File: src/rtl/request_aging_priority_gen_pkg.sv
// Shared arbiter helpers: saturating priority add, counter width
// and packed-field indexing.
package request_aging_priority_gen_pkg;

    localparam int DEF_AGE_THRESHOLD = 8;
    localparam int CNT_W = $clog2(DEF_AGE_THRESHOLD);

    // Add a boost to a base priority, clamping at the field maximum
    function automatic int unsigned sat_add(
        input int unsigned base,
        input int unsigned boost,
        input int unsigned width
    );
        int unsigned max_v;
        int unsigned sum;
        max_v = (32'd1 << width) - 32'd1;
        sum   = base + boost;
        return (sum > max_v) ? max_v : sum;
    endfunction

    // Low bit of packed field idx when each field is width bits wide
    function automatic int unsigned fld_lo(
        input int unsigned idx,
        input int unsigned width
    );
        return idx * width;
    endfunction

endpackage

File: src/rtl/request_aging_priority_gen_age_counter_cell.sv
// One requester's aging state: wait counter, boost level and
// starvation flag, cleared by a grant or a dropped request.
module age_counter_cell
    import request_aging_priority_gen_pkg::*;
#(
    parameter int PRIORITY_WIDTH = 2,
    parameter int AGE_THRESHOLD  = DEF_AGE_THRESHOLD,
    parameter int MAX_BOOST      = 3
) (
    input  logic                      clk,
    input  logic                      rst,
    input  logic                      req,
    input  logic                      clr,
    output logic [PRIORITY_WIDTH-1:0] boost,
    output logic                      starved
);

    localparam int CW = $clog2(AGE_THRESHOLD);
    localparam logic [CW-1:0] CNT_LAST = CW'(AGE_THRESHOLD - 1);
    localparam logic [PRIORITY_WIDTH-1:0] BOOST_MAX = PRIORITY_WIDTH'(MAX_BOOST);

    logic [CW-1:0]             wait_cnt;
    logic [CW-1:0]             cnt_nxt;
    logic [PRIORITY_WIDTH-1:0] boost_q;
    logic [PRIORITY_WIDTH-1:0] boost_nxt;
    logic                      starved_q;

    // Next-state: grant clears first, then idle clears, else age
    always_comb begin
        cnt_nxt   = wait_cnt;
        boost_nxt = boost_q;
        if (clr || !req) begin
            cnt_nxt   = '0;
            boost_nxt = '0;
        end else if (wait_cnt == CNT_LAST) begin
            cnt_nxt = '0;
            if (boost_q < BOOST_MAX) begin
                boost_nxt = boost_q + PRIORITY_WIDTH'(1);
            end
        end else begin
            cnt_nxt = wait_cnt + CW'(1);
        end
    end

    // Aging registers; starved tracks the boost being written
    always_ff @(posedge clk or posedge rst) begin
        if (rst) begin
            wait_cnt  <= '0;
            boost_q   <= '0;
            starved_q <= 1'b0;
        end else begin
            wait_cnt  <= cnt_nxt;
            boost_q   <= boost_nxt;
            starved_q <= (boost_nxt == BOOST_MAX);
        end
    end

    assign boost   = boost_q;
    assign starved = starved_q;

endmodule

File: src/rtl/request_aging_priority_gen.sv
// Raises effective arbiter priority of requesters that wait too
// long; grants and dropped requests reset the aging.
module request_aging_priority_gen
    import request_aging_priority_gen_pkg::*;
#(
    parameter int NUM_REQUESTERS = 4,
    parameter int PRIORITY_WIDTH = 2,
    parameter int AGE_THRESHOLD  = DEF_AGE_THRESHOLD,
    parameter int MAX_BOOST      = 3
) (
    input  logic                                   clk,
    input  logic                                   rst,
    input  logic [NUM_REQUESTERS-1:0]              request,
    input  logic [NUM_REQUESTERS*PRIORITY_WIDTH-1:0] base_priority,
    input  logic [NUM_REQUESTERS-1:0]              grant,
    input  logic                                   grant_valid,
    output logic [NUM_REQUESTERS*PRIORITY_WIDTH-1:0] priorities,
    output logic [NUM_REQUESTERS-1:0]              starved,
    output logic [NUM_REQUESTERS*PRIORITY_WIDTH-1:0] boost_level
);

    localparam int PW = PRIORITY_WIDTH;

    logic [NUM_REQUESTERS-1:0] clr;

    assign clr = grant_valid ? grant : '0;

    for (genvar i = 0; i < NUM_REQUESTERS; i++) begin : g_req
        localparam int LO = fld_lo(i, PW);

        logic [PW-1:0] boost_f;
        logic [PW-1:0] base_f;

        age_counter_cell #(
            .PRIORITY_WIDTH(PW),
            .AGE_THRESHOLD (AGE_THRESHOLD),
            .MAX_BOOST     (MAX_BOOST)
        ) u_cell (
            .clk    (clk),
            .rst    (rst),
            .req    (request[i]),
            .clr    (clr[i]),
            .boost  (boost_f),
            .starved(starved[i])
        );

        assign base_f = base_priority[LO +: PW];

        // Effective priority: base plus boost, never wrapping
        always_comb begin
            priorities[LO +: PW] =
                PW'(sat_add(32'(base_f), 32'(boost_f), PW));
        end

        assign boost_level[LO +: PW] = boost_f;
    end

endmodule
File: config.mk
export PLATFORM = ihp-sg13g2
export DESIGN_NAME = request_aging_priority_gen
export DESIGN_NICKNAME = d
export VERILOG_FILES = /design/src/rtl/request_aging_priority_gen_pkg.sv /design/src/rtl/request_aging_priority_gen_age_counter_cell.sv /design/src/rtl/request_aging_priority_gen.sv
export SDC_FILE = /design/constraint.sdc
export NUM_CORES = 1
export LEC_CHECK = 0
export ABC_AREA = 1
export BUFFER_PORTS_ARGS = -buffer_cell sg13g2_buf_2
export CAP_MARGIN = 20
export CELL_PAD_IN_SITES_DETAIL_PLACEMENT = 1
export CELL_PAD_IN_SITES_GLOBAL_PLACEMENT = 1
export CORE_UTILIZATION = 42
export DETAILED_ROUTE_END_ITERATION = 10
export PLACE_DENSITY_LB_ADDON = 0.1
export SLEW_MARGIN = 20
export SYNTH_ARGS = -nofsm -noshare
export SYNTH_HDL_FRONTEND = slang
export SYNTH_SLANG_ARGS = --single-unit
File: constraint.sdc
create_clock -name clk -period 1.9 [get_ports clk]
set_input_delay 0 -clock clk [delete_from_list [all_inputs] [get_ports clk]]
set_output_delay 0 -clock clk [all_outputs]
set_load 0.01 [all_outputs]
File: ihp-sg13g2_excerpts/config.mk
# Some lines of ihp-sg13g2/config.mk
# A value set with ?= is a default, which the design's own settings replace.
export DONT_USE_CELLS += \
sg13g2_lgcp_1 \
sg13g2_sighold \
sg13g2_slgcp_1 \
sg13g2_dfrbp_2
export CORE_MARGIN ?= 17.5
export PLACE_DENSITY ?= 0.65
export MIN_ROUTING_LAYER    ?= Metal2
export MAX_ROUTING_LAYER    ?= Metal5
File: ihp-sg13g2_excerpts/tech.lef
# Some lines of ihp-sg13g2/lef/sg13g2_tech.lef
LAYER Metal1
  TYPE ROUTING ;
  DIRECTION HORIZONTAL ;
  PITCH 0.42 ;
  WIDTH 0.16 ;
END Metal1
LAYER Metal2
  TYPE ROUTING ;
  DIRECTION VERTICAL ;
  PITCH 0.48 ;
  WIDTH 0.20 ;
END Metal2
LAYER Metal3
  TYPE ROUTING ;
  DIRECTION HORIZONTAL ;
  PITCH 0.42 ;
  WIDTH 0.20 ;
END Metal3
LAYER Metal4
  TYPE ROUTING ;
  DIRECTION VERTICAL ;
  PITCH 0.48 ;
  WIDTH 0.20 ;
END Metal4
LAYER Metal5
  TYPE ROUTING ;
  DIRECTION HORIZONTAL ;
  PITCH 0.42 ;
  WIDTH 0.20 ;
END Metal5
# Some lines of ihp-sg13g2/lef/sg13g2_stdcell.lef
SITE CoreSite
  CLASS CORE ;
  SIZE 0.48 BY 3.78 ;
END CoreSite
File: ihp-sg13g2_excerpts/setRC.tcl
# Some lines of ihp-sg13g2/setRC.tcl
# kohm/um and pF/um, for estimates until the routed wires are extracted.
set_layer_rc -layer Metal2 -resistance 2.53519E-03 -capacitance 1.69121E-04
set_layer_rc -layer Metal3 -resistance 1.54329E-03 -capacitance 1.82832E-04
set_layer_rc -layer Metal4 -resistance 6.31424E-04 -capacitance 1.66454E-04
set_layer_rc -layer Metal5 -resistance 6.84051E-04 -capacitance 8.57431E-05
set_wire_rc -signal -resistance 2.07259E-03 -capacitance 1.73072E-04
set_wire_rc -clock -resistance 2.48603E-03 -capacitance 1.44812E-04
File: ihp-sg13g2_excerpts/cells.lib
/* An excerpt, not the whole library; the values are those that the flow read. It holds, for a
   selection of cell families, the type with the most total area after synthesis (run 1). It also
   covers part of the worst setup path after layout (run 1). Delay tables are given for some arcs of
   that path, cut to the rows and columns near its slews and loads. Other cells, attributes and
   tables are omitted. */
/* ihp-sg13g2/lib/sg13g2_stdcell_typ_1p20V_25C.lib */
library (sg13g2_stdcell_typ_1p20V_25C) {
  delay_model : table_lookup;
  capacitive_load_unit (1,pf);
  leakage_power_unit : "1pW";
  time_unit : "1ns";
  voltage_unit : "1V";
  nom_temperature : 25;
  nom_voltage : 1.2;
  operating_conditions (sg13g2_stdcell_typ_1p20V_25C) {
    process : 1;
    temperature : 25;
    voltage : 1.2;
  }
  lu_table_template (TIMING_DELAY_7x7ds1) {
    variable_1 : input_net_transition;
    variable_2 : total_output_net_capacitance;
  }
  cell (sg13g2_a21oi_2) {
    area : 14.5152;
    cell_leakage_power : 228.946;
    pin (Y) {
      direction : "output";
      function : "!((A1*A2)+B1)";
    }
    pin (A1) {
      direction : "input";
      capacitance : 0.00581304;
      rise_capacitance : 0.00575811;
      fall_capacitance : 0.00586796;
    }
    pin (A2) {
      direction : "input";
      capacitance : 0.00608028;
      rise_capacitance : 0.00617136;
      fall_capacitance : 0.0059892;
    }
    pin (B1) {
      direction : "input";
      capacitance : 0.00564011;
      rise_capacitance : 0.00578165;
      fall_capacitance : 0.00549856;
    }
  }
  cell (sg13g2_dfrbpq_1) {
    area : 48.9888;
    cell_leakage_power : 510.516;
    pin (Q) {
      direction : "output";
      function : "IQ";
      timing () {
        related_pin : "CLK";
        timing_sense : non_unate;
        timing_type : rising_edge;
        cell_fall (TIMING_DELAY_7x7ds1) {
          index_1 ("0.0186, 0.0966");
          index_2 ("0.0234, 0.039, 0.0648");
          values ( \
            "0.209118, 0.243731, 0.300859", \
            "0.246853, 0.281603, 0.338701" \
          );
        }
      }
    }
    pin (CLK) {
      direction : "input";
      capacitance : 0.00276968;
      rise_capacitance : 0.00296935;
      fall_capacitance : 0.00253673;
    }
    pin (D) {
      direction : "input";
      capacitance : 0.00141962;
      rise_capacitance : 0.00140953;
      fall_capacitance : 0.00142972;
    }
    pin (RESET_B) {
      direction : "input";
      capacitance : 0.00508666;
      rise_capacitance : 0.00509659;
      fall_capacitance : 0.00507838;
    }
    ff (IQ,IQN) {
      clear : "RESET_B'";
      clocked_on : "CLK";
      next_state : "D";
    }
  }
  cell (sg13g2_inv_1) {
    area : 5.4432;
    cell_leakage_power : 63.0032;
    pin (Y) {
      direction : "output";
      function : "!(A)";
      timing () {
        related_pin : "A";
        timing_sense : negative_unate;
        timing_type : combinational;
        cell_rise (TIMING_DELAY_7x7ds1) {
          index_1 ("0.0186, 0.0966");
          index_2 ("0.001, 0.0234");
          values ( \
            "0.0205647, 0.0848969", \
            "0.0398334, 0.127379" \
          );
        }
      }
    }
    pin (A) {
      direction : "input";
      capacitance : 0.00286745;
      rise_capacitance : 0.0029192;
      fall_capacitance : 0.00281571;
    }
  }
  cell (sg13g2_nand2_1) {
    area : 7.2576;
    cell_leakage_power : 81.2456;
    pin (Y) {
      direction : "output";
      function : "!(A*B)";
      timing () {
        related_pin : "A";
        timing_sense : negative_unate;
        timing_type : combinational;
        cell_fall (TIMING_DELAY_7x7ds1) {
          index_1 ("0.0186, 0.0966");
          index_2 ("0.001, 0.0234");
          values ( \
            "0.0301493, 0.124142", \
            "0.0529312, 0.165599" \
          );
        }
      }
    }
    pin (A) {
      direction : "input";
      capacitance : 0.00288593;
      rise_capacitance : 0.00292764;
      fall_capacitance : 0.00284422;
    }
    pin (B) {
      direction : "input";
      capacitance : 0.00297812;
      rise_capacitance : 0.00309603;
      fall_capacitance : 0.0028602;
    }
  }
  cell (sg13g2_nor2_1) {
    area : 7.2576;
    cell_leakage_power : 82.9235;
    pin (Y) {
      direction : "output";
      function : "!(A+B)";
      timing () {
        related_pin : "B";
        timing_sense : negative_unate;
        timing_type : combinational;
        cell_rise (TIMING_DELAY_7x7ds1) {
          index_1 ("0.0186, 0.0966");
          index_2 ("0.001, 0.0234, 0.039");
          values ( \
            "0.0354437, 0.167884, 0.257977", \
            "0.0583183, 0.203188, 0.293381" \
          );
        }
      }
    }
    pin (A) {
      direction : "input";
      capacitance : 0.00304068;
      rise_capacitance : 0.00301218;
      fall_capacitance : 0.00306918;
    }
    pin (B) {
      direction : "input";
      capacitance : 0.00291906;
      rise_capacitance : 0.00299277;
      fall_capacitance : 0.00284534;
    }
  }
  cell (sg13g2_o21ai_1) {
    area : 9.072;
    pin (Y) {
      direction : "output";
      function : "!((A1+A2)*B1)";
      timing () {
        related_pin : "A2";
        timing_sense : negative_unate;
        timing_type : combinational;
        cell_fall (TIMING_DELAY_7x7ds1) {
          index_1 ("0.0186, 0.0966");
          index_2 ("0.001, 0.0234");
          values ( \
            "0.0393224, 0.133673", \
            "0.0625656, 0.168741" \
          );
        }
      }
    }
    pin (A1) {
      direction : "input";
      capacitance : 0.00337155;
      rise_capacitance : 0.00346418;
      fall_capacitance : 0.00327892;
    }
    pin (A2) {
      direction : "input";
      capacitance : 0.0033406;
      rise_capacitance : 0.00352754;
      fall_capacitance : 0.00315366;
    }
    pin (B1) {
      direction : "input";
      capacitance : 0.00320963;
      rise_capacitance : 0.00329962;
      fall_capacitance : 0.00311964;
    }
  }
}
# The excerpt's cells in the synthesized netlist (run 1)
[synth_cell_usage] cell="dfrbpq_1" count=24 total_area_um2=1175.7
[synth_cell_usage] cell="nor2_1" count=32 total_area_um2=232.2
[synth_cell_usage] cell="nand2_1" count=24 total_area_um2=174.2
[synth_cell_usage] cell="inv_1" count=29 total_area_um2=157.9
[synth_cell_usage] cell="a21oi_2" count=4 total_area_um2=58.1
[synth_cell_usage] cell="o21ai_1" count=4 total_area_um2=36.3
[synth_cell_usage] cell="types not in the excerpt (5)" count=32 total_area_um2=290.3
[synth_cell_usage] cell="all cells" count=149 total_area_um2=2124.7

# Slew, load and delay along the final worst setup path (run 1)
# Extracted parasitics: loads include the wires, and delays are computed at the effective capacitance, not at the whole load.
[layout_launch] path_kind="register to output" launch_clock_arrival_ns=0.1891
[layout_arcs] cell="dfrbpq_1" pins="CLK -> Q" edge_in_out="rise -> fall" input_wire_delay_ns=0.0000 in_slew_ns=0.0425 fanout=5 load_pF=0.0237 cell_delay_ns=0.2211 t_out_ns=0.4102
[layout_arcs] cell="inv_1" pins="A -> Y" edge_in_out="fall -> rise" input_wire_delay_ns=0.0002 in_slew_ns=0.0785 fanout=3 load_pF=0.0137 cell_delay_ns=0.0818 t_out_ns=0.4922
[layout_arcs] cell="nand2_1" pins="A -> Y" edge_in_out="rise -> fall" input_wire_delay_ns=0.0000 in_slew_ns=0.0719 fanout=1 load_pF=0.0052 cell_delay_ns=0.0657 t_out_ns=0.5579
[layout_arcs] cell="nor2_1" pins="B -> Y" edge_in_out="fall -> rise" input_wire_delay_ns=0.0001 in_slew_ns=0.0492 fanout=1 load_pF=0.0067 cell_delay_ns=0.0794 t_out_ns=0.6373
[layout_arcs] cell="o21ai_1" pins="A2 -> Y" edge_in_out="rise -> fall" input_wire_delay_ns=0.0001 in_slew_ns=0.0760 fanout=1 load_pF=0.0035 cell_delay_ns=0.0681 t_out_ns=0.7055
[layout_arcs] cell="buf_2" pins="A -> X" edge_in_out="fall -> fall" input_wire_delay_ns=0.0000 in_slew_ns=0.0436 fanout=1 load_pF=0.0138 cell_delay_ns=0.0900 t_out_ns=0.7955
[layout_capture] t_arrival_ns=0.7957 t_required_ns=1.9000 slack_ns=1.1043

==> results of run 1 <==
==> per-layer routing <==
layer   GRT usage (%)  up-vias  routed length, um
Metal1              -      564                  -
Metal2           16.4      426               2660
Metal3           7.52        4               1590
Metal4              0        0                 10
Metal5              0        -                  0
==> flip-flops by register name (all words and copies together) (netlist names) <==
name	count
g_req.u_cell.wait_cnt	12
g_req.u_cell.starved	4
g_req.u_cell.boost	8
==> cell usage in the layout, fill, tap and decap left out <==
cell      Yosys  routed
buf_2         0      38
a21oi_1       4       4
buf_4         0       5
dfrbpq_1     24      24
inv_1        29      29
buf_1         4       3
nand2_2       4       4
a21oi_2       4       4
nor3_1       12      12
nor2_1       32      32
nand3_1       8       8
o21ai_1       4       4
nand2_1      24      24
==> power by group <==
group | total [mW] | internal (mW) | switching [mW]
logic | 0.0577 | 0.0244 | 0.0332
clock network | 0.200 | 0.0970 | 0.103
registers | 0.704 | 0.697 | 0.00705
==> cells by family after synthesis <==
family | share of synthesized area, %
simple gates | 29.7
compound gates | 6.15
flops | 55.3
buf+inv | 8.80
==> worst max-delay path, delay by kind of cell (launching register included) <==
kind	cells	cell delay, ns
AOI/OAI and AO/OA	1	0.07
DFF	1	0.22
and+or+nand+nor	2	0.15
buffers and inverters	2	0.17
==> metrics by stage <==
| step | util [%] | power, mW | setup WS [ns] |
|---|---|---|---|
| after floorplan | - | 0.739 | 1.28 |
| after global placement | 51.3 | 0.767 | 1.28 |
| after detailed placement | 51.3 | 0.771 | 1.22 |
| after CTS | 52.8 | 0.973 | 1.07 |
| after global routing | 52.8 | 0.998 | 0.988 |
| final | 52.8 | 0.962 | 1.10 |
==> how the worst max path moves through the flow <==
stage | end | from
final | priorities[4] | g_req[2].u_cell.boost[1]
after global routing | priorities[4] | g_req[2].u_cell.boost[1]
after CTS | priorities[4] | g_req[2].u_cell.boost[1]
after detailed placement | g_req[0].u_cell.boost[1] | g_req[0].u_cell.boost[0]
after global placement | g_req[3].u_cell.starved | g_req[3].u_cell.wait_cnt[0]
after floorplan | g_req[0].u_cell.boost[0] | rst
==> cell type report <==
cell class,instances,area (um2),area share [%]
inverter,29,158,6.23
multi-input combinational,92,762,30.1
sequential,24,1180,46.4
timing repair buffer,41,367,14.5
clock buffer,5,72.6,2.86
==> parameters.txt, run 1 <==
Parameter                              Value

Status
  Result of the run ... completed

GRT
  Antenna violations before repair ... 0
  Overall fraction of global-route tracks in use ... 5.69%
  Global-route wire length before repair ... 6.85 mm
  Congestion Overflow GR ... 0
  Vias in the first global route ... 1,068
  Maximum number of pins on one net before global-route repair ... 9

Floorplanning
  Die Y ... 106 um
  Standard-cell row count ... 18
  DIE AREA ... 11,300 um2
  Standard cell core area ... 4800 um2
  Number of top-level pins ... 39
  Initial core utilization ... 44.3%
  X dimension of the die ... 106 um
  Count of inserted tapcells ... 0

Synthesis
  Mean instance size in the synthesized netlist ... 14.3 um2
  Proportion of synthesized chip area in sequential cells ... 55.3%
  Yosys warning total ... 1
  Library cells used by synthesis ... 11
  Syn Nets ... 168
  Cell area after synthesis ... 2120 um2
  Top cell type's share of synthesized area ... 55.3%
  Cell types with the highest counts after synthesis ... 32 x nor2_1, 29 x inv_1, 24 x dfrbpq_1, 24 x nand2_1, 12 x nor3_1
  Seq cells post-synth ... 24
  Top area cells in the synthesized netlist ... dfrbpq_1 55%, nor2_1 11%, nand2_1 8.2%
  Most used DFF post-synth ... dfrbpq_1
  Leading area contributor after synthesis ... dfrbpq_1
  Number of standard cells after synthesis ... 149
  Most frequent cell after synthesis ... nor2_1

Route
  Final routed DRC violation total ... 0
  Number of design-rule violations left by the first detailed-router iteration ... 47
  Detailed Routing Iterations Pass 1 ... 4
  Remaining number of nets flagged by the antenna check after routing ... 0
  Vias per inst ... 5.20
  Post-DR wirelength/cell ... 22.3 um
  Post-detailed-routing wire length ... 4.26 mm
  Total vias in the final route ... 994

Critical path
  Maximum single-stage delay on the critical path ... 0.22 ns
  Worst Path Class, Setup ... flop to primary output
  Kind of start point of the critical path ... flop
  R2R Path End ... g_req[0].u_cell.boost[1]
  Crit-path cells ... inv_1, nand2_1, nor2_1, o21ai_1, buf_2
  Kind of end point of the critical path ... primary output
  Startpoint of the most critical register-to-register path ... g_req[0].u_cell.wait_cnt[0]
  Worst endpoint required time ... 1.90 ns
  Register-to-Register Setup Slack ... 1.20 ns
  Logic depth of the worst register-to-register path ... 4
  Worst EP arrival ... 0.80 ns
  Largest driver fanout on the critical path ... 5
  Standard cell with the maximum stage delay on the critical path ... dfrbpq_1

Cells and area
  Ant. Diodes ... 0
  Fraction of layout cells with a size suffix above 1 ... 26.7%
  Final Cell Area ... 2530 um2
  Area growth from synthesis to layout ... 19.3%
  Layout net count ... 212
  Number of filler instances in the final layout ... 346
  Number of standard cells in the final layout excluding fillers ... 191

Clock tree
  Clock transition at path regs ... 0.04 ns
  Count of buffers added by post-CTS timing repair for setup ... 0
  Buffer depth of the longest clock path ... 2
  Num CTS Buffers ... 5
  Post-CTS sizing ... 0
  Deepest level of the CTS H-tree ... 2
  Number of buffers inserted for hold repair after clock tree synthesis ... 0
  Num Clock Sinks ... 24
  Clock network latency to the later pin of the worst-skew pair ... 0.19 ns
  Root buffer cell ... buf_4
  TritonCTS clock tree ... built

STA
  Endpoints failing hold ... 0
  Final Hold Slack ... 0.0325 ns
  Setup TNS Final ... 0 ns
  Setup violators final ... 0
  Max-slew violation count ... 0
  Share of the clock period used by the worst path after layout ... 41.9%
  Setup repair after global routing missed its margin ... no
  Pins over their fanout limit ... 0
  Post-layout min period ... 0.796 ns
  Slew at the pin closest to its max-slew limit ... 0.226 ns
  Achievable clock frequency ... 1.26 GHz
  Max-slew headroom at the worst pin ... 91.0%
  Worst Skew ... 0.00243 ns

Place
  Placement-stage cell area ... 2460 um2
  Final GP Congestion ... 0.493
  Count of input and output buffers ... 38
  HPWL after detailed placement ... 3.61 mm
  Placed instance count ... 186

Hold path
  Startpoint of the lowest-slack hold path ... grant[1]
  HP Class ... input pin to flop
  Worst hold path depth ... 4
  Hold EP ... g_req[1].u_cell.wait_cnt[2]

Power and ir drop
  Worst voltage drop across the vdd grid ... 1.94 mV
  Leakage power ... 134 nW
  Pwr/cell area ... 380 nW/um2

Run
  Max capacitance violation total ... 0
(Power assumes the default switching activity.)
==> inputs of run 2 (changes only) <==
--- a/config.mk
+++ b/config.mk
@@ -10,7 +10,7 @@
 export CAP_MARGIN = 20
 export CELL_PAD_IN_SITES_DETAIL_PLACEMENT = 1
 export CELL_PAD_IN_SITES_GLOBAL_PLACEMENT = 1
-export CORE_UTILIZATION = 42
+export CORE_UTILIZATION = 39
 export DETAILED_ROUTE_END_ITERATION = 10
 export PLACE_DENSITY_LB_ADDON = 0.1
 export SLEW_MARGIN = 20
==> constraint.sdc (replaced) <==
create_clock -name clk -period 0.8 [get_ports clk]
set_input_delay 0 -clock clk [delete_from_list [all_inputs] [get_ports clk]]
set_output_delay 0 -clock clk [all_outputs]
set_load 0.01 [all_outputs]
==> run 2 against run 1 <==
Net effect:
- total power increased by 140%
- final cell count is 0.52% higher
- hold slack worse by 0.0053 ns
- clock power grew 140%
- clock-buffer cell count did not move
- combinational power rose by 140%
- critical path type unchanged
==> parameters.txt, run 2 (synthesized netlist as in run 1, its figures left out) <==
Parameter                              Value

STA
  Slew at the pin closest to its max-slew limit ... 0.181 ns
  Worst Setup Slack, final ... 0.0509 ns
  Max-slew violation count ... 0
  Max-slew headroom at the worst pin ... 92.8%
  Pins over their fanout limit ... 0
  Setup TNS Final ... 0 ns
  Worst Skew ... 0.00355 ns
  Share of the clock period used by the worst path after layout ... 93.6%
  Endpoints failing hold ... 0
  Post-layout min period ... 0.749 ns
  Achievable clock frequency ... 1.34 GHz
  Setup violators final ... 0

Floorplanning
  Standard-cell row count ... 19
  Number of top-level pins ... 39
  Count of inserted tapcells ... 0
  DIE AREA ... 11,800 um2
  Standard cell core area ... 5270 um2
  X dimension of the die ... 109 um
  Die Y ... 109 um
  Initial core utilization ... 40.3%

Clock tree
  TritonCTS clock tree ... built
  Num Clock Sinks ... 24
  Number of buffers inserted for hold repair after clock tree synthesis ... 0
  Clock transition at path regs ... 0.04 ns
  Clock network latency to the later pin of the worst-skew pair ... 0.20 ns
  Buffer depth of the longest clock path ... 2
  Root buffer cell ... buf_4
  Deepest level of the CTS H-tree ... 2
  Num CTS Buffers ... 5

Route
  Remaining number of nets flagged by the antenna check after routing ... 0
  Number of design-rule violations left by the first detailed-router iteration ... 18
  Post-route Metal2 wirelength ... 2.70 mm
  Total Metal4 wirelength after detailed routing ... 20 um
  Final routed DRC violation total ... 0
  Post-detailed-routing wire length ... 4.35 mm
  Total vias in the final route ... 997
  Vias per inst ... 5.19
  Post-DR wirelength/cell ... 22.7 um
  Metal3 Wirelength ... 1.63 mm
  Detailed Routing Iterations Pass 1 ... 4

GRT
  Vias in the first global route ... 1,035
  Maximum number of pins on one net before global-route repair ... 9
  Congestion Overflow GR ... 0
  Antenna violations before repair ... 0
  Overall fraction of global-route tracks in use ... 5.23%
  Global-route wire length before repair ... 6.69 mm

Critical path
  First element of the critical path ... g_req[1].u_cell.boost[1]
  Worst endpoint required time ... 0.80 ns
  Worst Path Class, Setup ... flop to primary output
  Register-to-Register Setup Slack ... 0.11 ns
  Kind of end point of the critical path ... primary output
  Standard cell with the maximum stage delay on the critical path ... dfrbpq_2
  Worst EP arrival ... 0.75 ns
  Maximum single-stage delay on the critical path ... 0.19 ns
  Crit-path cells ... inv_1, nand2_1, nor2_1, o21ai_1, buf_2
  Largest driver fanout on the critical path ... 3
  Startpoint of the most critical register-to-register path ... g_req[2].u_cell.wait_cnt[0]
  Logic depth of the worst register-to-register path ... 4
  Kind of start point of the critical path ... flop

Power and ir drop
  Sequential cell fraction of total power ... 72.7%
  Net Sw Power ... 0.354 mW
  Worst voltage drop across the vdd grid ... 7.11 mV
  Leakage power ... 161 nW
  Net Sw Frac ... 15.4%
  Internal Pwr Total ... 1.95 mW
  Pwr/cell area ... 895 nW/um2
  Proportion of power drawn by combinational gates ... 6.1%
  Clock Power Share ... 21.2%
  Power consumption ... 2.30 mW

Cells and area
  Number of standard cells in the final layout excluding fillers ... 192
  Ant. Diodes ... 0
  Most common library cell in the layout ignoring fill and taps ... buf_2
  Fraction of layout cells with a size suffix above 1 ... 32.8%
  Layout net count ... 213
  Number of filler instances in the final layout ... 389
  Final Cell Area ... 2570 um2
  Area growth from synthesis to layout ... 20.9%
  Register with the most flip-flops ... g_req.u_cell.wait_cnt
  Number of flip-flops under the largest register name ... 12
  Most frequent cells in the layout ... 40 x buf_2, 31 x nor2_1, 27 x inv_1

Place
  HPWL after detailed placement ... 3.46 mm
  Final GP Congestion ... 0.507
  Placed instance count ... 186
  Count of input and output buffers ... 38
  Pre-CTS worst setup slack ... 0.157 ns
  Placement-stage cell area ... 2470 um2

Hold path
  HP Class ... input pin to flop
  Startpoint of the lowest-slack hold path ... grant[0]
  Worst hold path depth ... 4

Run
  Max capacitance violation total ... 0

Status
  Result of the run ... completed
run 2: power by group through the flow:
stage                     registers [mW]  logic [mW]  clock network, mW
after floorplan                     1.69      0.0672                  0
after global placement              1.69       0.133                  0
after detailed placement            1.69       0.141                  0
after CTS                           1.67       0.142              0.499
after global routing                1.67       0.159              0.558
final                               1.67       0.141              0.488
run 2: worst paths after layout:
kind                                               endpoint
max in group asynchronous          g_req[2].u_cell.boost[0]
worst min register to register  g_req[0].u_cell.wait_cnt[0]
worst max register to register     g_req[2].u_cell.boost[1]
worst max-delay path                          priorities[2]
worst min-delay path            g_req[0].u_cell.wait_cnt[2]
min in group asynchronous          g_req[1].u_cell.boost[1]
run 2: metal layers:
layer   GRT usage, %  vias up  share of wire [%]
Metal5             0        -                  0
Metal4             0        0               0.46
Metal1             -      559                  -
Metal3          6.77        4                 37
Metal2          15.4      434                 62
run 2: layout make-up:
cell class / instances / area [um2] / share of cell area [%]
Timing Repair Buffer: 42 / 377 / 14.7
Clock buffer: 5 / 72.6 / 2.82
Sequential cell: 24 / 1180 / 46.1
Inverter: 29 / 161 / 6.29
Multi-Input combinational cell: 92 / 773 / 30.1
run 2: critical path, delay by kind of cell, from the launching register on:
kind	cells	cell delay [ns]
AND/OR/NAND/NOR	2	0.14
AO/OA/AOI/OAI	1	0.07
flip-flops	1	0.19
buffers and inverters	2	0.15
run 2: repair_timing:
action / CTS / global route
setup buffers: 0 / 1
gates resized for setup: 2 / 8
setup endpoints to repair: 1 / 4
run 2: through the flow:
stage          util, %  hold slack (ns)
2_1_floorplan        -           0.0831
3_3_place_gp      46.7            0.212
3_5_place_dp      46.7            0.221
4_1_cts           48.2           0.0267
5_1_grt           48.7           0.0265
6_report          48.7           0.0272
==> inputs of run 3 (changes only) <==
--- a/config.mk
+++ b/config.mk
@@ -8,7 +8,7 @@
 export ABC_AREA = 1
 export BUFFER_PORTS_ARGS = -buffer_cell sg13g2_buf_2
 export CAP_MARGIN = 20
-export CELL_PAD_IN_SITES_DETAIL_PLACEMENT = 1
+export CELL_PAD_IN_SITES_DETAIL_PLACEMENT = 0
 export CELL_PAD_IN_SITES_GLOBAL_PLACEMENT = 1
 export CORE_UTILIZATION = 39
 export DETAILED_ROUTE_END_ITERATION = 10
==> run 3 against run 2 <==
Net effect:
- critical endpoint is now priorities[0]
- critical path depth is the same
- clock power is 2% lower
- final cell count shrank 0.52%
- fmax grew 1.8%
==> parameters.txt, run 3 (synthesized netlist as in run 1, its figures left out) <==
Parameter                              Value

STA
  Share of the clock period used by the worst path after layout ... 91.9%
  Max-slew headroom at the worst pin ... 92.9%
  Achievable clock frequency ... 1.36 GHz
  Setup TNS Final ... 0 ns
  Slew at the pin closest to its max-slew limit ... 0.178 ns
  Max-slew violation count ... 0
  Pins over their fanout limit ... 0
  Setup repair after global routing missed its margin ... no
  Worst Skew ... 0.00165 ns
  Post-layout min period ... 0.735 ns
  Endpoints failing hold ... 0
  Setup violators final ... 0

Critical path
  Worst endpoint required time ... 0.80 ns
  Kind of end point of the critical path ... primary output
  Worst Path Class, Setup ... flop to primary output
  First element of the critical path ... g_req[0].u_cell.boost[1]
  Maximum single-stage delay on the critical path ... 0.21 ns
  Capture point of the worst path ... priorities[0]
  Startpoint of the most critical register-to-register path ... g_req[3].u_cell.wait_cnt[0]
  Kind of start point of the critical path ... flop
  R2R Path End ... g_req[3].u_cell.starved
  Largest driver fanout on the critical path ... 5
  Standard cell with the maximum stage delay on the critical path ... dfrbpq_2
  Register-to-Register Setup Slack ... 0.14 ns
  Crit-path cells ... inv_1, nand2_1, nor2_1, o21ai_1, buf_2
  Worst EP arrival ... 0.74 ns
  Logic depth of the worst register-to-register path ... 4

Route
  Number of design-rule violations left by the first detailed-router iteration ... 25
  Remaining number of nets flagged by the antenna check after routing ... 0
  Final routed DRC violation total ... 0
  Total vias in the final route ... 989
  Vias per inst ... 5.18
  Post-detailed-routing wire length ... 3.84 mm
  Detailed Routing Iterations Pass 1 ... 3
  Post-DR wirelength/cell ... 20.1 um

Cells and area
  Number of flip-flops under the largest register name ... 12
  Register with the most flip-flops ... g_req.u_cell.wait_cnt
  Layout net count ... 212
  Fraction of layout cells with a size suffix above 1 ... 30.4%
  Most frequent cells in the layout ... 40 x buf_2, 32 x nor2_1, 28 x inv_1
  Number of filler instances in the final layout ... 324
  Area growth from synthesis to layout ... 19.9%
  Ant. Diodes ... 0
  Final core utilization ... 48.3%
  Most common library cell in the layout ignoring fill and taps ... buf_2
  Final Cell Area ... 2550 um2

GRT
  Congestion Overflow GR ... 0
  Vias in the first global route ... 989
  Maximum number of pins on one net before global-route repair ... 9
  Global-route wire length before repair ... 6.20 mm
  Antenna violations before repair ... 0
  Overall fraction of global-route tracks in use ... 4.80%

Floorplanning
  DIE AREA ... 11,800 um2
  Count of inserted tapcells ... 0
  X dimension of the die ... 109 um
  Die Y ... 109 um
  Initial core utilization ... 40.3%
  Number of top-level pins ... 39
  Standard-cell row count ... 19
  Standard cell core area ... 5270 um2

Clock tree
  Num Clock Sinks ... 24
  Root buffer cell ... buf_4
  Deepest level of the CTS H-tree ... 2
  Clock network latency to the later pin of the worst-skew pair ... 0.19 ns
  TritonCTS clock tree ... built
  Num CTS Buffers ... 5
  Clock transition at path regs ... 0.04 ns
  Buffer depth of the longest clock path ... 2

Status
  Result of the run ... completed

Hold path
  HP Class ... input pin to flop

Place
  Count of input and output buffers ... 38
  HPWL after detailed placement ... 3.09 mm
  Final GP Congestion ... 0.507
  Placement-stage cell area ... 2470 um2

Power and ir drop
  Power consumption ... 2.28 mW
  Pwr/cell area ... 896 nW/um2
  Worst voltage drop across the vdd grid ... 6.67 mV
  Leakage power ... 180 nW

Run
  Max capacitance violation total ... 0
[run 3: where the power goes]
| group | total, mW | internal [mW] | switching (mW) |
|---|---|---|---|
| Combinational | 0.137 | 0.0590 | 0.0775 |
| Clock | 0.476 | 0.230 | 0.245 |
| Sequential | 1.67 | 1.66 | 0.0147 |
[run 3: timing repair]
action	4_1_cts	5_1_grt
gates resized for setup	0	5
setup buffers	0	0
hold buffers	0	0
hold endpoints to repair	0	0
endpoints found under the setup margin	0	4
[run 3: worst min-delay path by stage]
stage,startpoint,to,slack [ns],cells after the start
2_1_floorplan,base_priority[1],priorities[1],0.08,2
3_3_place_gp,base_priority[3],priorities[3],0.21,4
3_5_place_dp,base_priority[1],priorities[1],0.22,4
4_1_cts,grant[0],g_req[0].u_cell.wait_cnt[2],0.03,4
5_1_grt,grant[0],g_req[0].u_cell.wait_cnt[2],0.03,4
6_report,grant[0],g_req[0].u_cell.wait_cnt[2],0.03,4
[run 3: worst max-delay path, delay by kind of cell (launching register included)]
kind                   cells  cell delay [ns]
AOI/OAI and AO/OA          1             0.06
buffers and inverters      2             0.16
DFF                        1             0.21
and+or+nand+nor            2             0.12
[run 3: cell type report]
class	instances	area, um2	share of cell area, %
clock buffers	5	72.6	2.85
inverters	29	160	6.27
multi-input cells	92	762	29.9
flip-flops and latches	24	1180	46.4
repair buffers	41	370	14.5
[run 3: per-layer routing]
| layer | GRT usage (%) | vias up | wire (um) |
|---|---|---|---|
| Metal1 | - | 560 | - |
| Metal2 | 13.1 | 419 | 2260 |
| Metal3 | 6.95 | 10 | 1560 |
| Metal4 | 0 | 0 | 26 |
| Metal5 | 0 | - | 0 |
[run 3: stage by stage]
stage,std cells,worst slack [ns],hold slack [ns]
after floorplan,149,0.183,0.0831
after global placement,186,0.169,0.212
after detailed placement,186,0.152,0.218
after CTS,191,0.0218,0.0274
after global routing,191,0.00353,0.0320
final,191,0.0646,0.0301
